==> src/rtl/prbs4_pkg.sv <==
// rtl/prbs4_pkg.sv - shared FSM encoding and x^4+x+1 sequence constants for the PRBS4 checker
package prbs4_pkg;

  typedef enum logic [1:0] {
    SEARCH = 2'd0,
    VERIFY = 2'd1,
    LOCKED = 2'd2
  } prbs4_state_e;

  // Prediction taps into the history window: s[n] = s[n-3] ^ s[n-4].
  localparam int         PRBS4_TAP_A       = 2;
  localparam int         PRBS4_TAP_B       = 3;
  localparam int         PRBS4_PERIOD      = 15;
  localparam logic [3:0] PRBS4_MARK_WINDOW = 4'b0001;

endpackage

==> src/rtl/prbs4_predictor.sv <==
// rtl/prbs4_predictor.sv - 4-bit history window with next-bit prediction and zero-window flag
// mark_hit exists only when PRBS4_PERIOD_MARK_EN is defined.
module prbs4_predictor
  import prbs4_pkg::*;
(
  input  logic clk,
  input  logic rst,
  input  logic clr,
  input  logic shift_en,
  input  logic load_pred,
  input  logic bit_in,
  output logic prediction,
  output logic zero_window
`ifdef PRBS4_PERIOD_MARK_EN
  ,
  output logic mark_hit
`endif
);

  logic [3:0] h_q;
  logic [3:0] h_d;
  logic [3:0] shifted;

  assign prediction  = h_q[PRBS4_TAP_A] ^ h_q[PRBS4_TAP_B];
  assign zero_window = (h_q == 4'b0000);

  // In flywheel mode the window is fed from its own prediction, not the line.
  assign shifted = {h_q[2:0], (load_pred ? prediction : bit_in)};

`ifdef PRBS4_PERIOD_MARK_EN
  assign mark_hit = (shifted == PRBS4_MARK_WINDOW);
`endif

  always_comb begin
    h_d = h_q;
    if (clr) begin
      h_d = 4'b0000;
    end else if (shift_en) begin
      h_d = shifted;
    end
  end

  always_ff @(posedge clk) begin
    if (rst) begin
      h_q <= 4'b0000;
    end else begin
      h_q <= h_d;
    end
  end

endmodule

==> config.mk <==
export PLATFORM = ihp-sg13g2
export DESIGN_NAME = prbs4_predictor
export DESIGN_NICKNAME = d
export VERILOG_FILES = /design/src/rtl/prbs4_pkg.sv /design/src/rtl/prbs4_predictor.sv
export SDC_FILE = /design/constraint.sdc
export NUM_CORES = 1
export LEC_CHECK = 0
export BUFFER_PORTS_ARGS = -buffer_cell sg13g2_buf_2
export CAP_MARGIN = 20
export CELL_PAD_IN_SITES_DETAIL_PLACEMENT = 2
export CELL_PAD_IN_SITES_GLOBAL_PLACEMENT = 2
export CORE_AREA = 25 25 88 91
export CTS_CLUSTER_DIAMETER = 40
export DETAILED_ROUTE_END_ITERATION = 12
export DIE_AREA = 0 0 113 116
export PLACE_DENSITY = 0.3
export SLEW_MARGIN = 25
export SYNTH_ARGS = -nofsm -noshare
export SYNTH_HDL_FRONTEND = slang
export SYNTH_SLANG_ARGS = --single-unit
==> constraint.sdc <==
create_clock -name clk -period 1.9 [get_ports clk]
set_clock_uncertainty 0.05 [all_clocks]
set_input_delay 0.38 -clock clk [delete_from_list [all_inputs] [get_ports clk]]
set_output_delay 0.38 -clock clk [all_outputs]
set_load 0.01 [all_outputs]
==> metrics.txt, run 1 <==
Mapped Area=approximately 370 µm²; FMAX=around 930 MHz; Mean Syn Cell Area=16.0 µm²; fin cells=37; DR WL/cell=approximately 24 µm; Antenna Nets Post-Route=0; port bufs=7; via density per instance=~5.0; setup_tns=0 ns; Worst-path clk slew=0.03 ns; CTS sink count=4; reg2reg end=h_q[0]$_SDFFE_PP0P_; Period Utilization, post-route=a little under three fifths; max-fanout violation count=0; Leakage=approximately 0.22 µW; hold path depth=2; Final Instance Area=488 µm²; final core utilization=between 10% and 20%; gr usage total=1.09%; vias in the first global route=around 220; maxcap violations=0; # diodes=0; max reg flops=4; Rows=17; Critical Path AT=~0.64 ns; CP endpoint kind=output pin; DRT Wirelength=~880 µm; CTS Buf Count=3; Largest regs=h_q x4; Area growth, synth to finish=32.5%; cell taking the most area after synthesis=dfrbpq_1; initial antenna violation count=0; drt pass-1 iters=2; post_cts resized=0; Worst VDD drop=just under 0.7 mV; Overflow after GRT=0; Vias=185; RSZ-0062 raised after global routing=no; hold_ws=~0.26 ns; worst reg2reg path depth=3; top cell type's share of synthesized area=53.2%; Metal3 WL=477 µm; FF-to-FF setup slack=about 1.2 ns; largest buffer count on any clock path=2; CTS tree=built; clock network latency to the later pin of the worst-skew pair=approximately 0.13 ns; Top-Level Pins=8; largest net degree at the start of global routing=8; status=finished, final reports clean; # Taps=0; endpoints failing setup=0; share of cells above drive strength 1=a little over a quarter; Unique masters post-synth=13; Die Ht=roughly 120 µm; worst-margin pin slew=0.140 ns; first-pass GRT wire length=1400 µm; Synth area leaders=dfrbpq_1 53%, a21oi_1 7.4%, nand2b_1 7.4%, nand2_1 5.9%, and2_1 4.9%; largest register by flop count=h_q; Root Buffer=buf_2; Final #Nets=45; sequential share of the synthesized area=53.2%; max-slew violations=0; Setup Buffers After CTS=0; wl on Metal2=~400 µm; Core Area=4010 µm²; Syn Inst Count=23; crit path launch type=register; fin crit period=roughly 1.1 ns; Setup CP Type=register to output pin; placed cell count=34; worst hold path type=register to register; CTS H-Tree Depth=1; number of DRC markers in iteration 0=2; DIE AREA=about 13,000 µm²; r2r startpoint=h_q[2]$_SDFFE_PP0P_; Seq cells post-synth=4; # hold bufs at CTS=0; initial core utilization=9.19%; Cell Pwr Density=~360 nW/µm²; Die X=approximately 110 µm; Remaining DRCs=0; crit-path max FO=4; DR WL Metal4=0 µm; Hold EP=h_q[2]$_SDFFE_PP0P_; relative slew slack=94.4%; Final Hold Fails=0; final RePlAce weighted congestion=roughly 0.51; Worst Path Required=approximately 1.5 ns; YS warnings=1; hold path start=h_q[1]$_SDFFE_PP0P_; DP Area=between 400 and 500 µm²
[worst max-delay path by stage]
stage | from | to | slack, ns | cells past startpoint
6_report | h_q[2]$_SDFFE_PP0P_ | zero_window | 0.83 | 2
5_1_grt | h_q[2]$_SDFFE_PP0P_ | zero_window | 0.77 | 2
4_1_cts | h_q[2]$_SDFFE_PP0P_ | zero_window | 0.81 | 2
3_5_place_dp | shift_en | h_q[0]$_SDFFE_PP0P_ | 0.93 | 5
3_3_place_gp | shift_en | h_q[0]$_SDFFE_PP0P_ | 0.94 | 5
2_1_floorplan | h_q[2]$_SDFFE_PP0P_ | zero_window | 1.06 | 1
[cell type report]
| type | instances | area (µm²) |
|---|---|---|
| Timing Repair Buffer | 8 | 70.8 |
| Inverter | 1 | 5.44 |
| Clock buffer | 3 | 27.2 |
| Fill cell | 325 | 3520 |
| Tie cell | 4 | 29.0 |
| Multi-Input combinational cell | 17 | 160 |
| Sequential cell | 4 | 196 |
[synthesized netlist by cell type]
| library cell | number |
|---|---|
| a21oi_1 | 3 |
| a221oi_1 | 1 |
| and2_1 | 2 |
| dfrbpq_1 | 4 |
| inv_1 | 1 |
| nand2_1 | 3 |
| nand2b_1 | 3 |
| nor2_1 | 1 |
| nor2b_1 | 1 |
| nor4_1 | 1 |
| or2_1 | 1 |
| tiehi | 1 |
| xor2_1 | 1 |
[report_power, final]
part	internal, µW	switching, µW
Clock	30.7	20.2
Sequential	115	0.225
Combinational	5.80	4.92
[per-layer routing]
metal	share of wire (%)	up-vias	track usage [%]
Metal1	-	103	-
Metal2	46	82	2.71
Metal3	54	0	1.74
Metal4	0	0	0
Metal5	0	-	0
[cell families after synthesis]
logic type	count (synthesis)	share of synthesized area, %
xor+xnor	1	3.94
buf+inv	1	1.48
compound gates	4	11.3
other cells	1	1.97
flops	4	53.2
simple gates	12	28.1
[critical path, cell delays in order (launching register included)]
cell      delay, ns
dfrbpq_1       0.20
nor4_1         0.18
buf_2          0.13
[cells in the final DEF (no fill, tap or decap), drive strengths merged]
cell type	count
buf	11
a21oi	3
and2	2
or2	1
inv	1
dfrbpq	4
xor2	1
nand2	3
a221oi	1
nand2b	3
tiehi	4
nor2b	1
nor4	1
nor2	1
[stage by stage]
step	worst slack, ns	power (µW)
after floorplan	1.06	121
after detailed placement	0.927	127
after global placement	0.939	127
after global routing	0.768	187
final	0.829	177
after CTS	0.814	179
Power figures use the tool's default switching activity.
==> run 2, diff against run 1 <==
Clock period 1.9 ns to 1.02 ns, I/O delays scaled along.
==> metrics.txt, run 2 (same netlist as run 1, synthesis figures left out) <==
CTS tree=built; # hold bufs at CTS=0 (unchanged); Metal3 WL=428 µm (-10%); status=finished, final reports clean; worst-margin pin slew=0.131 ns (-0.00931 ns); fin crit period=0.879 ns; clock network latency to the later pin of the worst-skew pair=0.14 ns (about the same); first-pass GRT wire length=1430 µm (+1.5%); hold_ws=0.258 ns (-0.00118 ns); CTS Buf Count=3 (unchanged); Worst Path Required=0.77 ns (-0.70 ns); Final Hold Fails=0 (unchanged); Cell Pwr Density=675 nW/µm² (+86%); setup_tns=0 ns (unchanged); vias in the first global route=227 (+1.3%); worst hold path type=input pin to register; Critical Path AT=0.62 ns (-0.02 ns); DP Area=461 µm² (unchanged); DRT Wirelength=895 µm (+2.1%); max-slew violations=0 (unchanged); Overflow after GRT=0 (unchanged); Rows=17 (unchanged); wl on Metal2=467 µm (+17%); Remaining DRCs=0 (unchanged); FMAX=approximately 1100 MHz; commonest non-fill, non-tap cell in the layout=buf_2; Period Utilization, post-route=86.2%; port bufs=7 (unchanged); Worst-path clk slew=0.03 ns (about the same); Area growth, synth to finish=32.5% (unchanged); maxcap violations=0 (unchanged); # Taps=0 (unchanged); Leakage=0.218 µW (+0.92%); via density per instance=4.97 (-0.54%); endpoints failing setup=0 (unchanged); Antenna Nets Post-Route=0 (unchanged); largest buffer count on any clock path=2 (unchanged); Vias=184 (-0.54%); share of cells above drive strength 1=27.0% (unchanged); # diodes=0 (unchanged); Final Instance Area=488 µm² (unchanged); final RePlAce weighted congestion=0.504 (-0.63%); CTS H-Tree Depth=1 (unchanged); Die Ht=116 µm (unchanged); relative slew slack=94.8% (+0.37 points); RSZ-0062 raised after global routing=no; Setup CP Type=register to output pin; crit-path max FO=4 (unchanged); DIE AREA=13,100 µm² (unchanged); Die X=113 µm (unchanged); Worst VDD drop=0.629 mV (-6.4%); DR WL Metal4=0 µm (unchanged); final core utilization=12.2% (unchanged); crit path launch type=register; drt pass-1 iters=2 (unchanged); post_cts resized=0 (unchanged); Setup Buffers After CTS=0 (unchanged); gr usage total=1.12% (+0.031 points); CP endpoint kind=output pin; DR WL/cell=24.2 µm (+2.1%); Root Buffer=buf_2; initial core utilization=9.19% (unchanged); Largest regs=h_q x4; most frequent cells in the layout=10 x buf_2, 4 x dfrbpq_1, 4 x tiehi; max reg flops=4 (unchanged); Top-Level Pins=8 (unchanged); CTS sink count=4 (unchanged); largest register by flop count=h_q; largest net degree at the start of global routing=8 (unchanged); Final #Nets=45 (unchanged); initial antenna violation count=0 (unchanged); number of DRC markers in iteration 0=4 (+2); max-fanout violation count=0 (unchanged); Core Area=4010 µm² (unchanged)
run 2: cell counts in the layout (fill, tap and decap cells not counted):
No cell type changed its count.
run 2: power by group:
| group | total [µW] | internal, µW | switching, µW |
|---|---|---|---|
| Sequential | 214 | 214 | 0.443 |
| Combinational | 20.2 | 10.8 | 9.36 |
| Clock | 95.2 | 57.3 | 37.7 |
run 2: final cells by class:
class	instances	area, µm²
Clock buffer	3	27.2
Fill cell	317	3520
Sequential cell	4	196
Tie cell	4	29.0
Timing Repair Buffer	8	70.8
Inverter	1	5.44
Multi-Input combinational cell	17	160
run 2: per-stage QoR:
step / total power [µW] / setup WS [ns] / instances
CTS: 334 / 0.121 / 37
finish: 329 / 0.141 / 37
global placement: 236 / 0.232 / 34
global route: 346 / 0.0731 / 37
detailed placement: 236 / 0.229 / 34
floorplan: 224 / 0.325 / 26
run 2: final timing paths:
path,startpoint,endpoint,slack (ns),cells past startpoint
worst max-delay path,h_q[2]$_SDFFE_PP0P_,prediction,0.14,2
worst min-delay path,clr,h_q[1]$_SDFFE_PP0P_,0.26,3
worst max register to register,h_q[2]$_SDFFE_PP0P_,h_q[0]$_SDFFE_PP0P_,0.30,3
worst min register to register,h_q[1]$_SDFFE_PP0P_,h_q[2]$_SDFFE_PP0P_,0.27,2
run 2: layer usage:
| metal | vias to the layer above | GRT usage [%] | part of all wire [%] |
|---|---|---|---|
| Metal5 | - | 0 | 0 |
| Metal2 | 79 | 2.88 | 52 |
| Metal1 | 105 | - | - |
| Metal4 | 0 | 0 | 0 |
| Metal3 | 0 | 1.71 | 48 |
run 2: critical path: stages (launching register included):
cell and delay, ns:
dfrbpq_1 0.21, xor2_1 0.16, buf_2 0.12
==> run 3, diff against run 2 <==
Clock period 1.02 ns to 0.9 ns, I/O delays scaled along.
==> metrics.txt, run 3 (same netlist as run 1, synthesis figures left out) <==
Clk pwr share=28.9% (about the same); Final #Nets=46 (+2.2%); worst-margin pin slew=0.123 ns (-0.00787 ns); Antenna Nets Post-Route=0 (unchanged); Worst-path clk slew=0.03 ns (about the same); first-pass GRT wire length=1350 µm (-5.5%); Vias=195 (+6.0%); fin crit period=around 0.84 ns; most frequent cells in the layout=10 x buf_2, 4 x dfrbpq_1, 4 x tiehi; reg2reg end=h_q[0]$_SDFFE_PP0P_; initial antenna violation count=0 (unchanged); FF-to-FF setup slack=0.13 ns (-0.17 ns); max-fanout violation count=0 (unchanged); Sequential Power Share=64.9% (about the same); number of DRC markers in iteration 0=8 (+4); largest register by flop count=h_q; commonest non-fill, non-tap cell in the layout=buf_2; footprint of the multi-input gates=171 µm² (+6.8%); Core Area=4010 µm² (unchanged); Area growth, synth to finish=37.4%; Period Utilization, post-route=between 90 and 100%; CP endpoint kind=output pin; max reg flops=4 (unchanged); Leakage=0.217 µW (about the same); status=finished, final reports clean; fillcell total=316 (-0.32%); Pint=319 µW (+13%); clock network latency to the later pin of the worst-skew pair=0.14 ns (about the same); Cell Pwr Density=738 nW/µm² (+9.4%); # hold bufs at CTS=0 (unchanged); max-slew violations=0 (unchanged); maxcap violations=0 (unchanged); crit-path max FO=4 (unchanged); FMAX=between 1000 and 1500 MHz; # diodes=0 (unchanged); worst hold path type=input pin to register; Reg area=196 µm² (unchanged); Top-Level Pins=8 (unchanged); crit path launch type=register; via density per instance=5.13 (+3.2%); setup_tns=0 ns (unchanged); drt pass-1 iters=2 (unchanged); final setup margin=0.0616 ns (-0.0795 ns); r2r startpoint=h_q[2]$_SDFFE_PP0P_; Metal3 WL=427 µm (-0.23%); DP Wirelength=between 700 and 800 µm; Die Ht=116 µm (unchanged); # Taps=0 (unchanged); DIE AREA=13,100 µm² (unchanged); final core utilization=12.6% (+0.45 points); largest net degree at the start of global routing=8 (unchanged); largest buffer count on any clock path=2 (unchanged); Die X=113 µm (unchanged); vias in the first global route=215 (-5.3%); Root Buffer=buf_2; RSZ-0062 raised after global routing=no; Remaining DRCs=0 (unchanged); switching power total=54.2 µW (+14%); CTS Buf Count=3 (unchanged); combinational power share=6.2% (about the same); share of cells above drive strength 1=28.9% (+1.9 points); hold path depth=3 (unchanged); CTS H-Tree Depth=1 (unchanged); DRT Wirelength=881 µm (-1.6%); Hold EP=h_q[1]$_SDFFE_PP0P_; Critical Path AT=0.61 ns (about the same); Setup CP Type=register to output pin; Design Power=374 µW (+14%); endpoints failing setup=0 (unchanged); DR WL/cell=23.2 µm (-4.2%); port bufs=7 (unchanged); initial core utilization=9.19% (unchanged); worst reg2reg path depth=4 (+1); wl on Metal2=447 µm (-4.3%); Rows=17 (unchanged); CTS sink count=4 (unchanged); Sw Ratio=14.5% (+0.084 points); relative slew slack=95.1% (+0.31 points); CTS tree=built; Overflow after GRT=0 (unchanged); Worst VDD drop=1.44 mV (+130%); gr usage total=1.08% (-0.039 points); Largest regs=h_q x4; hold path start=clr; Post-Place Worst Slack=0.151 ns (-0.0782 ns); DR WL Metal4=6 µm (+6 µm); Worst Path Required=0.67 ns (-0.10 ns); Final Hold Fails=0 (unchanged); final RePlAce weighted congestion=0.498 (-1.2%)
-- run 3: changes by cell type in the layout (fill, tap and decap cells not counted) --
cell    previous run  this run
buf_1              1         2
nor4_1             1         0
nor4_2             0         1
-- run 3: what timing repair did --
action | CTS | global route
endpoints found under the setup margin | 0 | 2
gates resized for setup | 0 | 1
hold endpoints to repair | 0 | 0
setup buffers | 0 | 1
-- run 3: power by group through the flow --
stage | logic, µW | clock network [µW] | registers, µW
global placement | 22.4 | 0 | 245
detailed placement | 22.9 | 0 | 245
CTS | 23.0 | 110 | 243
floorplan | 9.87 | 0 | 245
global route | 26.6 | 121 | 243
finish | 23.1 | 108 | 243
-- run 3: layer usage --
| layer | vias up | track usage, % | part of all wire [%] |
|---|---|---|---|
| Metal1 | 105 | - | - |
| Metal2 | 88 | 2.88 | 51 |
| Metal3 | 2 | 1.57 | 48 |
| Metal4 | 0 | 0 | 0.68 |
| Metal5 | - | 0 | 0 |
-- run 3: critical path, cell delays in order (launching register included) --
cell      delay (ns)
dfrbpq_1        0.22
xor2_1          0.14
buf_2           0.11
-- run 3: worst max-delay path by stage --
stage | endpoint | slack, ns | from
2_1_floorplan | h_q[0]$_SDFFE_PP0P_ | 0.20 | h_q[2]$_SDFFE_PP0P_
3_3_place_gp | h_q[0]$_SDFFE_PP0P_ | 0.14 | shift_en
3_5_place_dp | h_q[0]$_SDFFE_PP0P_ | 0.15 | shift_en
4_1_cts | zero_window | 0.02 | h_q[2]$_SDFFE_PP0P_
5_1_grt | prediction | 0.02 | h_q[2]$_SDFFE_PP0P_
6_report | prediction | 0.06 | h_q[2]$_SDFFE_PP0P_
-- run 3: final cells by class --
type / instances / share of cell area, %
tie: 4 / 5.73
multi-input combinational: 17 / 33.7
inverter: 1 / 1.08
timing repair buffer: 9 / 15.4
clock buffer: 3 / 5.38
sequential: 4 / 38.7
-- run 3: metrics by stage --
step	cell area (µm²)	instances	hold WS [ns]
final	506	38	0.232
after global routing	506	38	0.255
after CTS	488	37	0.242
after detailed placement	461	34	0.266
after global placement	461	34	0.267
after floorplan	390	26	0.229
